$ cat src/rtl/flip_flop_bank_arbiter.sv
// -----------------------------------------------------------------------------
// flip_flop_bank_arbiter
//
// Round-robin arbiter and load controller for one shared WIDTH-bit bank of
// D flip-flops. Up to four requesters compete for the bank; the granted
// requester's data is clocked into the bank on every edge it keeps its
// request asserted. q is the only path out of the bank.
//
// Parameters
//   N_REQ      number of requesters (2..4)
//   WIDTH      width of the shared flip-flop bank
//   MAX_BURST  consecutive loads before forced rotation (burst limit only)
//
// Ports
//   clk      in   rising-edge clock
//   reset_L  in   asynchronous active-low reset
//   req      in   level request per requester
//   d_in     in   flattened data, requester i at d_in[i*WIDTH +: WIDTH]
//   gnt      out  registered one-hot grant, all-zero when idle
//   owner    out  index of the current grant holder, held while idle
//   q        out  shared flip-flop bank contents
//   q_valid  out  high for the cycle following each load edge
//
// Build option
//   DFF_ARB_BURST_LIMIT_EN  when defined, the owner is forced to hand the
//                           grant to another requester after MAX_BURST loads.
// -----------------------------------------------------------------------------
module flip_flop_bank_arbiter #(
    parameter int N_REQ     = 4,
    parameter int WIDTH     = 8,
    parameter int MAX_BURST = 4
) (
    input  logic                     clk,
    input  logic                     reset_L,
    input  logic [N_REQ-1:0]         req,
    input  logic [N_REQ*WIDTH-1:0]   d_in,
    output logic [N_REQ-1:0]         gnt,
    output logic [1:0]               owner,
    output logic [WIDTH-1:0]         q,
    output logic                     q_valid
);

    localparam int CW = $clog2(MAX_BURST + 1);

    typedef enum logic {
        IDLE = 1'b0,
        BUSY = 1'b1
    } state_t;

    state_t             r_state, w_state_nxt;
    logic [N_REQ-1:0]   r_gnt, w_gnt_nxt;
    logic [1:0]         r_owner, w_owner_nxt;
    logic [1:0]         r_last, w_last_nxt;
    logic [CW-1:0]      r_burst, w_burst_nxt;
    logic [WIDTH-1:0]   r_q, w_q_nxt;
    logic               r_q_valid, w_q_valid_nxt;

    logic               w_owner_req;
    logic [WIDTH-1:0]   w_owner_data;
    logic [N_REQ-1:0]   w_pick_all;
`ifdef DFF_ARB_BURST_LIMIT_EN
    logic [N_REQ-1:0]   w_pick_others;
`endif

    // First set candidate scanning last+1, last+2, ... (modulo N_REQ),
    // returned one-hot. The inner loop keeps every bit select constant.
    function automatic logic [N_REQ-1:0] rr_pick(input logic [N_REQ-1:0] cand,
                                                 input logic [1:0]       last);
        logic [N_REQ-1:0] onehot;
        logic             found;
        onehot = '0;
        found  = 1'b0;
        for (int off = 1; off <= N_REQ; off++) begin
            for (int i = 0; i < N_REQ; i++) begin
                if (!found && cand[i] && (i == (int'(last) + off) % N_REQ)) begin
                    onehot[i] = 1'b1;
                    found     = 1'b1;
                end
            end
        end
        return onehot;
    endfunction

    function automatic logic [1:0] to_index(input logic [N_REQ-1:0] onehot);
        logic [1:0] idx;
        idx = '0;
        for (int i = 0; i < N_REQ; i++) begin
            if (onehot[i]) idx = 2'(i);
        end
        return idx;
    endfunction

    // In BUSY the grant vector is one-hot on the owner, so it doubles as the
    // select for the owner's request bit and data lane.
    always_comb begin
        w_owner_req  = |(req & r_gnt);
        w_owner_data = '0;
        for (int i = 0; i < N_REQ; i++) begin
            if (r_gnt[i]) w_owner_data = d_in[i*WIDTH +: WIDTH];
        end
    end

    assign w_pick_all = rr_pick(req, r_last);
`ifdef DFF_ARB_BURST_LIMIT_EN
    // Owner equals last while busy, so masking the owner leaves only others.
    assign w_pick_others = rr_pick(req & ~r_gnt, r_last);
`endif

    always_comb begin
        // NOTE: every next-state signal gets a default first so no path through
        // the case below leaves one unassigned, which would infer a latch.
        w_state_nxt   = r_state;
        w_gnt_nxt     = r_gnt;
        w_owner_nxt   = r_owner;
        w_last_nxt    = r_last;
        w_burst_nxt   = r_burst;
        w_q_nxt       = r_q;
        w_q_valid_nxt = 1'b0;

        case (r_state)
            IDLE: begin
                if (|req) begin
                    w_gnt_nxt   = w_pick_all;
                    w_owner_nxt = to_index(w_pick_all);
                    w_last_nxt  = to_index(w_pick_all);
                    w_burst_nxt = '0;
                    w_state_nxt = BUSY;
                end else begin
                    w_gnt_nxt = '0;
                end
            end

            BUSY: begin
                if (w_owner_req) begin
                    w_q_nxt       = w_owner_data;
                    w_q_valid_nxt = 1'b1;
                    if (r_burst != CW'(MAX_BURST)) begin
                        w_burst_nxt = r_burst + CW'(1);
                    end
`ifdef DFF_ARB_BURST_LIMIT_EN
                    // This edge performs load number MAX_BURST of the burst.
                    if (r_burst == CW'(MAX_BURST - 1)) begin
                        w_burst_nxt = '0;
                        if (|w_pick_others) begin
                            w_gnt_nxt   = w_pick_others;
                            w_owner_nxt = to_index(w_pick_others);
                            w_last_nxt  = to_index(w_pick_others);
                        end
                    end
`endif
                end else if (|req) begin
                    // Owner released: hand over on the same edge, no bubble.
                    w_gnt_nxt   = w_pick_all;
                    w_owner_nxt = to_index(w_pick_all);
                    w_last_nxt  = to_index(w_pick_all);
                    w_burst_nxt = '0;
                end else begin
                    w_gnt_nxt   = '0;
                    w_state_nxt = IDLE;
                end
            end

            default: begin
                w_gnt_nxt   = '0;
                w_state_nxt = IDLE;
            end
        endcase
    end

    // NOTE: sequential state uses non-blocking assignments so every register
    // samples pre-edge values regardless of statement order.
    always_ff @(posedge clk or negedge reset_L) begin
        if (!reset_L) begin
            r_state   <= IDLE;
            r_gnt     <= '0;
            r_owner   <= '0;
            r_last    <= 2'(N_REQ - 1);
            r_burst   <= '0;
            r_q       <= '0;
            r_q_valid <= 1'b0;
        end else begin
            r_state   <= w_state_nxt;
            r_gnt     <= w_gnt_nxt;
            r_owner   <= w_owner_nxt;
            r_last    <= w_last_nxt;
            r_burst   <= w_burst_nxt;
            r_q       <= w_q_nxt;
            r_q_valid <= w_q_valid_nxt;
        end
    end

    assign gnt     = r_gnt;
    assign owner   = r_owner;
    assign q       = r_q;
    assign q_valid = r_q_valid;

endmodule

$ cat config.mk
export PLATFORM = asap7
export DESIGN_NAME = flip_flop_bank_arbiter
export DESIGN_NICKNAME = d
export VERILOG_FILES = /design/src/rtl/flip_flop_bank_arbiter.sv
export SDC_FILE = /design/constraint.sdc
export NUM_CORES = 1
export LEC_CHECK = 0
export ABC_AREA = 1
export BUFFER_PORTS_ARGS = -buffer_cell BUFx2_ASAP7_75t_R
export CAP_MARGIN = 20
export CELL_PAD_IN_SITES_DETAIL_PLACEMENT = 0
export CELL_PAD_IN_SITES_GLOBAL_PLACEMENT = 1
export CORE_MARGIN = 0.75
export CORE_UTILIZATION = 30
export CORNER = WC
export DETAILED_ROUTE_END_ITERATION = 16
export GPL_ROUTABILITY_DRIVEN = 0
export PLACE_DENSITY_LB_ADDON = 0.1
export SYNTH_ARGS = -nofsm -noshare
export SYNTH_HDL_FRONTEND = slang
export SYNTH_SLANG_ARGS = --single-unit
$ cat constraint.sdc
# times in ps, capacitances in fF
create_clock -name clk -period 744 [get_ports clk]
set_input_delay 74.4 -clock clk [delete_from_list [all_inputs] [get_ports clk]]
set_output_delay 74.4 -clock clk [all_outputs]
set_load 2 [all_outputs]
==> flow_metrics.tcl, run 1 <==
set metrics [dict create \
    status "finished clean" \
    pwr-share-clk 0.080 \
    drt-initial-drc-count 57 \
    finClkSkew_ps 6.36 \
    avgSynthCellArea_um2 0.137 \
    fp.dieH_um 9.79 \
    setup_tns_ps 0 \
    dp_slack_ps 172 \
    drv_slew 0 \
    yosysUniqueCellTypes 29 \
    dpl.hpwl_um 383 \
    max_slew_margin 0.467 \
    layout-drive-gt1-share 0.394 \
    cts_setup_buffers 0 \
    startpoint_type "flop" \
    p_sw_w 0.0000796 \
    hold_buffers 0 \
    yosys.area_share.adder 0 \
    rows 30 \
    syn_inst 151 \
    ir_drop_mv 1.44 \
    cts_tree "built" \
    area_delta_synth_final_pct 29.0 \
    io_pins 53 \
    clockBufferDepth 2 \
    fin_util 0.398 \
    numCtsBuffers 3 \
    clkTransAtPathRegs_ps 51 \
    ys_async_sr_fraction 1.00 \
    combPwrFrac 0.645 \
    start_util 0.308 \
    h-tree-depth 1 \
    fin_nets 257 \
    grt_pass1_vias 1708 \
    synth_area_um2 20.6 \
    synth_comb_area_leader "simple AND/OR/NAND/NOR gates" \
    ant_nets 0 \
    power.density_nw_per_um2 6500 \
    fp.dieW_um 9.79 \
    ys.flop_type "DFFASRHQNx1" \
    grt_pass1_wl_um 772 \
    internal_power_w 0.0000931 \
    cts_sinks 18 \
    core_area_um2 66.9 \
    routed_wire_length_per_instance_um 1.69 \
    worst_slew_pin_slew_ps 170 \
    synth-xor-area-share 0 \
    dieArea_um2 95.9 \
    dp_cells 274 \
    pwr-share-seq 0.276 \
    cp-end-kind "flop" \
    synth-seq-cells 18 \
    cap_violations 0 \
    ys_seq_area_frac 0.331 \
    clkLatencyLatePin_ps 67 \
    critPathRequiredTime_ps 786 \
    yosys.area_share.simple 0.305 \
    fmax_ghz 1.74 \
    vias_per_cell 6.06 \
    final_cell_count_no_fill 278 \
    regArea_um2 6.82 \
    setup_slack_ps 169 \
    ctsRootBufferMaster "BUFx2" \
    setup_viol 0 \
    drt_pass1_iterations 3 \
    grt_setup_unrepaired "no" \
    multiInputGateArea_um2 11.6 \
    diodes 0 \
    port_buffers 52 \
    crit_type "flop to flop" \
    overflow 0 \
    synth-compound-area-share 0.257 \
    post_cts_resized 0 \
    post-route-period-util 0.773 \
    hold_violations 0 \
    min_period_ps 575 \
    drcViolationCount 0 \
    p_leak_nw 228 \
    vias 1686 \
    cp_data_arrival_time_ps 617 \
    fillCellCount 371 \
    grt_use_total 0.0617 \
    routed_wl_um 471 \
    yosysWarnings 1 \
    p_sw_frac 0.460 \
    hold_path_class "primary input to asynchronous set/reset pin" \
    grt_max_degree 19 \
    hold-worst-slack_ps 11.2 \
    cp_max_fo 9 \
]
-- critical path, cell delays in order (launching register included) --
cell         delay, ps
DFFASRHQNx1        164
NOR2x2              70
NAND2x2             35
NAND2x2             20
NOR2x2              28
NAND3x2             26
NOR3x2              31
NAND3x2             28
NOR3x2              33
NAND3x2             21
OAI21x1             31
NOR2x1              34
OAI21x1             23
-- registers in the layout (all words and copies together), names as in the netlist --
signal	count
gnt	4
owner	2
q	8
q_valid	1
r_last	2
r_state	1
-- final cells by class --
| class | count | share of cell area |
|---|---|---|
| Timing Repair Buffer | 53 | 0.145 |
| Tie cell | 18 | 0.0296 |
| Inverter | 31 | 0.0532 |
| Multi-Input combinational cell | 94 | 0.435 |
| Clock buffer | 4 | 0.0148 |
| Sequential cell | 18 | 0.256 |
| Tap cell | 60 | 0.0658 |
-- layer usage --
metal | vias to the layer above | GRT usage | wire (um)
M1 | 633 | - | -
M2 | 915 | 0.134 | 179
M3 | 102 | 0.119 | 221
M4 | 36 | 0.0235 | 38
M5 | 0 | 0.0250 | 30
M6 | 0 | 0 | 0
M7 | - | 0 | 0
-- synthesized netlist by cell type (3+ instances only) --
cell         count  area (um2)
NAND2x1         10       0.875
NAND3x1          3       0.481
DFFASRHQNx1     18        6.82
BUFx2            5       0.365
INVx1           29        1.27
AO21x1           3       0.262
NAND3x2          3       0.875
NOR2x1          14        1.22
OA211x2          8       0.933
AO221x1         16        2.33
AND3x1           7       0.612
NAND2x2          3       0.437
OAI21x1          6       0.700
AND2x2           5       0.437
-- cell usage in the layout, fill, tap and decap left out --
cell type	count
DFFASRHQNx1	18
INVx3	2
AND4x1	1
TIEHIx1	18
AND3x2	2
OA211x2	8
BUFx8	1
AO221x1	16
NAND2x1	10
NAND3x2	3
AO32x1	1
AND3x1	7
AOI22x1	2
NOR3x1	1
OAI21x1	6
AO22x1	1
BUFx2	56
NAND2x2	3
AOI221x1	1
AND2x2	5
OA21x2	2
INVx1	29
AO21x1	3
NOR2x2	2
NAND3x1	3
AOI21x1	1
NOR3x2	2
NOR2x1	14
-- per-stage QoR --
| stage | instance area [um2] | power [W] |
|---|---|---|
| after floorplan | 21.4 | 0.000143 |
| after global placement | 26.2 | 0.000160 |
| after detailed placement | 26.2 | 0.000160 |
| after CTS | 26.6 | 0.000175 |
| after global routing | 26.6 | 0.000182 |
| final | 26.6 | 0.000173 |
-- logic make-up after synthesis --
| kind of cell | after synthesis |
|---|---|
| other | 1 |
| buffers and inverters | 38 |
| AO/OA/AOI/OAI | 41 |
| AND/OR/NAND/NOR | 53 |
| flip-flops | 18 |
-- worst paths after layout --
check,startpoint,to,slack [ps],depth (start not counted)
worst max-delay path,r_last[1],owner[1],169,12
worst min-delay path,reset_L,q[0],11,1
worst max register to register,r_last[1],owner[1],169,12
worst min register to register,gnt[0],gnt[0],92,1
min in group clk,d_in[24],q[0],36,2
max in group asynchronous,reset_L,r_last[1],660,1
-- power groups by stage --
stage / registers (W) / clock network [W] / logic (W)
2_1_floorplan: 0.0000433 / 0 / 0.0000996
3_3_place_gp: 0.0000481 / 0 / 0.000111
3_5_place_dp: 0.0000482 / 0 / 0.000112
4_1_cts: 0.0000476 / 0.0000143 / 0.000113
5_1_grt: 0.0000486 / 0.0000150 / 0.000118
6_report: 0.0000477 / 0.0000138 / 0.000111
No activity file was read; power rests on OpenSTA's default activity.
==> run 2, diff against run 1 <==
Clock period 744 ps to 460 ps, I/O delays scaled along.
==> run 2 against run 1 <==
Effect of this change: the flow now finishes with violations (negative setup slack); die area is the same; worst setup slack lost 180 ps; global-route usage grew 0.21 points; register-to-register slack lost 180 ps; final cell count grew 8.3%; sequential power grew 43%; critical path depth grew 1; largest cell class unchanged; highest routed layer unchanged.
==> flow_metrics.tcl, run 2 (synthesis gave the netlist of run 1 again) <==
set metrics [dict create \
    status "finished with violations" \
    failed_checks "negative setup slack" \
    diodes 0 \
    post-route-period-util 1.02 \
    power.density_nw_per_um2 10600 \
    pwr-share-clk 0.073 \
    finClkSkew_ps 6.23 \
    crit_type "flop to flop" \
    clkTransAtPathRegs_ps 49 \
    wl_m3_um 227 \
    final_cell_mix "77 x BUFx2, 28 x INVx1, 18 x DFFASRHQNx1, 18 x TIEHIx1, 16 x AO221x1" \
    grt_setup_unrepaired "yes" \
    cts_tree "built" \
    numCtsBuffers 3 \
    clockBufferDepth 2 \
    dr_wl_m4_um 34 \
    rows 30 \
    drcViolationCount 0 \
    fin_nets 280 \
    vias_per_cell 5.73 \
    io_pins 53 \
    grt_use_total 0.0639 \
    ctsRootBufferMaster "BUFx2" \
    routed_wl_um 483 \
    wl_m2_um 180 \
    pwr-share-seq 0.225 \
    hold-worst-slack_ps 6.57 \
    final_common_cell "BUFx2" \
    min_period_ps 471 \
    fp.dieH_um 9.79 \
    startpoint_type "flop" \
    clkLatencyLatePin_ps 67 \
    fp.dieW_um 9.79 \
    largest_reg_flops 8 \
    h-tree-depth 1 \
    grt_max_degree 19 \
    final_area_um2 28.5 \
    setup_viol 5 \
    p_leak_nw 260 \
    max_slew_margin 0.590 \
    internal_power_w 0.000168 \
    p_sw_frac 0.442 \
    worst_slew_pin_slew_ps 131 \
    cp_max_fo 5 \
    fillCellCount 383 \
    dpl.hpwl_um 409 \
    grt_pass1_vias 1800 \
    ant_nets 0 \
    hold_violations 0 \
    port_buffers 52 \
    fmax_ghz 2.13 \
    dieArea_um2 95.9 \
    setup_slack_ps -10.5 \
    routed_wire_length_per_instance_um 1.60 \
    layout-drive-gt1-share 0.461 \
    start_util 0.308 \
    drv_slew 0 \
    cp_data_arrival_time_ps 539 \
    drt-initial-drc-count 45 \
    drt_pass1_iterations 2 \
    hold_path_class "primary input to asynchronous set/reset pin" \
    grt_pass1_wl_um 785 \
    ir_drop_mv 1.84 \
    placed_area_um2 27.7 \
    cts_sinks 18 \
    critPathRequiredTime_ps 528 \
    vias 1724 \
    overflow 0 \
    fin_util 0.425 \
    area_delta_synth_final_pct 37.9 \
    cp-end-kind "flop" \
    combPwrFrac 0.702 \
    cap_violations 0 \
    core_area_um2 66.9 \
    p_sw_w 0.000134 \
]
-- run 2: cell types whose count changed in the layout (fill, tap and decap cells not counted), sizes merged --
cell  previous run  this run
BUF             57        80
-- run 2: critical path: stages, from the launching register on --
cell and delay, ps:
DFFASRHQNx1 102, BUFx6f 40, NOR2x2 25, NAND2x2 20
NAND2x2 23, NOR2x2 22, NAND3x2 28, NOR3x2 30
NAND3x2 35, NOR3x2 35, NAND3x2 28, OAI21x1 28
NOR2x1 32, OAI21x1 18
-- run 2: final timing paths --
path                            from         to  slack, ps  cells past startpoint
setup / recovery           r_last[1]   owner[1]        -11                     13
hold / removal               reset_L       q[0]          7                      2
setup reg to reg           r_last[1]   owner[1]        -11                     13
hold reg to reg               gnt[0]     gnt[0]         93                      1
max in group asynchronous    reset_L  r_last[0]        378                      2
min in group clk            d_in[24]       q[0]          9                      2
-- run 2: stage by stage --
step / std cells / TNS, ps / setup slack (ps) / power (W)
6_report: 301 / -33.1 / -10.5 / 0.000302
5_1_grt: 301 / -173 / -33.9 / 0.000317
4_1_cts: 300 / -66.1 / -17.3 / 0.000304
3_5_place_dp: 293 / -79.0 / -21.8 / 0.000278
3_3_place_gp: 293 / -47.7 / -14.4 / 0.000277
2_1_floorplan: 168 / -70.3 / -16.5 / 0.000230
-- run 2: area by class of cell --
class | count | area (um2) | area share
Multi-Input combinational cell | 94 | 11.6 | 0.407
Sequential cell | 18 | 6.82 | 0.240
Timing Repair Buffer | 76 | 5.69 | 0.200
Tap cell | 60 | 1.75 | 0.0615
Inverter | 31 | 1.43 | 0.0502
Tie cell | 18 | 0.787 | 0.0277
Clock buffer | 4 | 0.394 | 0.0138
-- run 2: power by group through the flow --
| stage | logic [W] | clock network (W) | registers [W] |
|---|---|---|---|
| final | 0.000212 | 0.0000221 | 0.0000680 |
| after global routing | 0.000224 | 0.0000238 | 0.0000692 |
| after CTS | 0.000213 | 0.0000230 | 0.0000682 |
| after detailed placement | 0.000209 | 0 | 0.0000693 |
| after global placement | 0.000208 | 0 | 0.0000690 |
| after floorplan | 0.000161 | 0 | 0.0000697 |
-- run 2: per-layer routing --
layer / vias to the layer above / part of all wire / GRT usage
M7: - / 0 / 0
M2: 921 / 0.37 / 0.136
M4: 38 / 0.070 / 0.0201
M1: 678 / - / -
M5: 0 / 0.083 / 0.0307
M3: 87 / 0.47 / 0.125
M6: 0 / 0 / 0
-- run 2: what timing repair did --
action	CTS	global route
resized for setup	2	0
endpoints found under the hold margin	16	0
setup endpoints to repair	7	8
pin swaps	1	1
setup buffers	2	1
hold buffers	1	0
==> run 3, diff against run 2 <==
Settings changed: PLACE_DENSITY_LB_ADDON 0.1 to 0.2.
==> run 3 against run 2 <==
Effect of this change: the run still ends with negative setup slack unresolved; clock power about the same; sequential share of layout area shrank 0.12 points; maximum frequency increased by 1.4%; critical path depth unchanged; cell area rose by 0.51%; global-route usage decreased by 0.057 points; first-iteration DRC count rose by 2.2%; via count fell by 0.99%; core utilization up 0.22 points; hold slack improved by 3.4 ps; clock skew down 0.76 ps; clock-buffer cell count did not move; critical path type unchanged.
==> flow_metrics.tcl, run 3 (synthesis gave the netlist of run 1 again) <==
set metrics [dict create \
    cp_data_arrival_time_ps 533 \
    fp.dieW_um 9.79 \
    drt-initial-drc-count 46 \
    crit_type "flop to flop" \
    setup_viol 5 \
    start_util 0.308 \
    max_slew_margin 0.587 \
    setup_slack_ps -3.95 \
    failed_checks "negative setup slack" \
    final_cell_count_no_fill 303 \
    fp.dieH_um 9.79 \
    io_pins 53 \
    drv_slew 0 \
    ctsRootBufferMaster "BUFx2" \
    dp_slack_ps -11.2 \
    ant_nets 0 \
    largest_reg_flops 8 \
    setup_tns_ps -14.9 \
    dp_cells 294 \
    cts_sinks 18 \
    critPathRequiredTime_ps 529 \
    drt_pass1_iterations 4 \
    p_leak_nw 263 \
    rows 30 \
    cts_tree "built" \
    ff2ff_setup_slack_ps -4 \
    finClkSkew_ps 5.47 \
    dieArea_um2 95.9 \
    routed_wl_um 463 \
    vias 1707 \
    grt_pass1_vias 1676 \
    diodes 0 \
    clkLatencyLatePin_ps 67 \
    area_delta_synth_final_pct 38.7 \
    clockBufferDepth 2 \
    status "finished with violations" \
    core_area_um2 66.9 \
    fillCellCount 371 \
    grt_max_degree 19 \
    drcViolationCount 0 \
    final_common_cell "BUFx2" \
    regArea_um2 6.82 \
    clkTransAtPathRegs_ps 48 \
    h-tree-depth 1 \
    multiInputGateArea_um2 11.6 \
    startpoint_type "flop" \
    port_buffers 52 \
    vias_per_cell 5.63 \
    layout-drive-gt1-share 0.461 \
    power.density_nw_per_um2 10600 \
    overflow 0 \
    cap_violations 0 \
    grt_setup_unrepaired "yes" \
    cp_max_fo 7 \
    dpl.hpwl_um 380 \
    ir_drop_mv 2.11 \
    grt_pass1_wl_um 785 \
    final_cell_mix "78 x BUFx2, 28 x INVx1, 18 x DFFASRHQNx1, 18 x TIEHIx1, 16 x AO221x1" \
    grt_use_total 0.0633 \
    cp-end-kind "flop" \
    hold_violations 0 \
    hold_path_class "primary input to asynchronous set/reset pin" \
    min_period_ps 464 \
    worst_slew_pin_slew_ps 132 \
    numCtsBuffers 3 \
    fin_nets 282 \
    routed_wire_length_per_instance_um 1.53 \
    fmax_ghz 2.16 \
    fin_util 0.427 \
    post-route-period-util 1.01 \
]
==> run 3: changes by cell type in the layout (fill, tap and decap cells not counted), sizes merged <==
cell and change:
BUF +2
==> run 3: path summary, 6_finish.rpt <==
path                           start         to  cells past startpoint
setup / recovery           r_last[0]   owner[0]                     13
hold / removal               reset_L       q[4]                      2
setup reg to reg           r_last[0]   owner[0]                     13
hold reg to reg               gnt[0]     gnt[0]                      1
max in group asynchronous    reset_L  r_last[1]                      2
min in group clk            d_in[30]       q[6]                      2
==> run 3: where the power goes <==
part | internal [W] | total, W | switching, W
clock network | 0.0000110 | 0.0000220 | 0.0000111
logic | 0.000101 | 0.000214 | 0.000113
registers | 0.0000588 | 0.0000678 | 0.00000892
total | 0.000171 | 0.000304 | 0.000133
==> run 3: area by class of cell <==
cell class              count  area share
multi-input cells          94       0.405
flip-flops and latches     18       0.239
repair buffers             78       0.204
well taps                  60      0.0612
inverters                  31      0.0499
tie cells                  18      0.0275
clock buffers               4      0.0138
==> run 3: timing repair <==
action                                  4_1_cts  5_1_grt
resized for setup                             1        1
pin swaps                                     0        2
endpoints found under the setup margin        4        8
endpoints found under the hold margin        16        0
setup buffers                                 1        3
hold buffers                                  1        0
==> run 3: critical path, stage by stage (launching register included) <==
cell         delay [ps]
DFFASRHQNx1         102
BUFx6f               41
NOR2x2               24
NAND2x2              20
NAND2x2              23
NOR2x2               22
NAND3x2              28
NOR3x2               29
NAND3x2              35
NOR3x2               34
NAND3x2              27
OAI21x1              28
OAI21x1              32
NAND2x1              18
==> run 3: per-layer routing <==
layer  share of wire  track usage  vias up  routed length (um)
M1                 -            -      682                   -
M2              0.38        0.136      893                 174
M3              0.47        0.127      105                 216
M4             0.095       0.0176       27                  44
M5             0.058       0.0276        0                  27
M6                 0            0        0                   0
M7                 0            0        -                   0
==> run 3: metrics by stage <==
step | cell area (um2) | hold slack (ps) | power [W]
finish | 28.6 | 10.0 | 0.000304
global route | 28.6 | 5.36 | 0.000321
CTS | 28.4 | 8.10 | 0.000303
detailed placement | 27.8 | 73.2 | 0.000280
global placement | 27.8 | 73.4 | 0.000279
floorplan | 21.3 | 3.16 | 0.000230
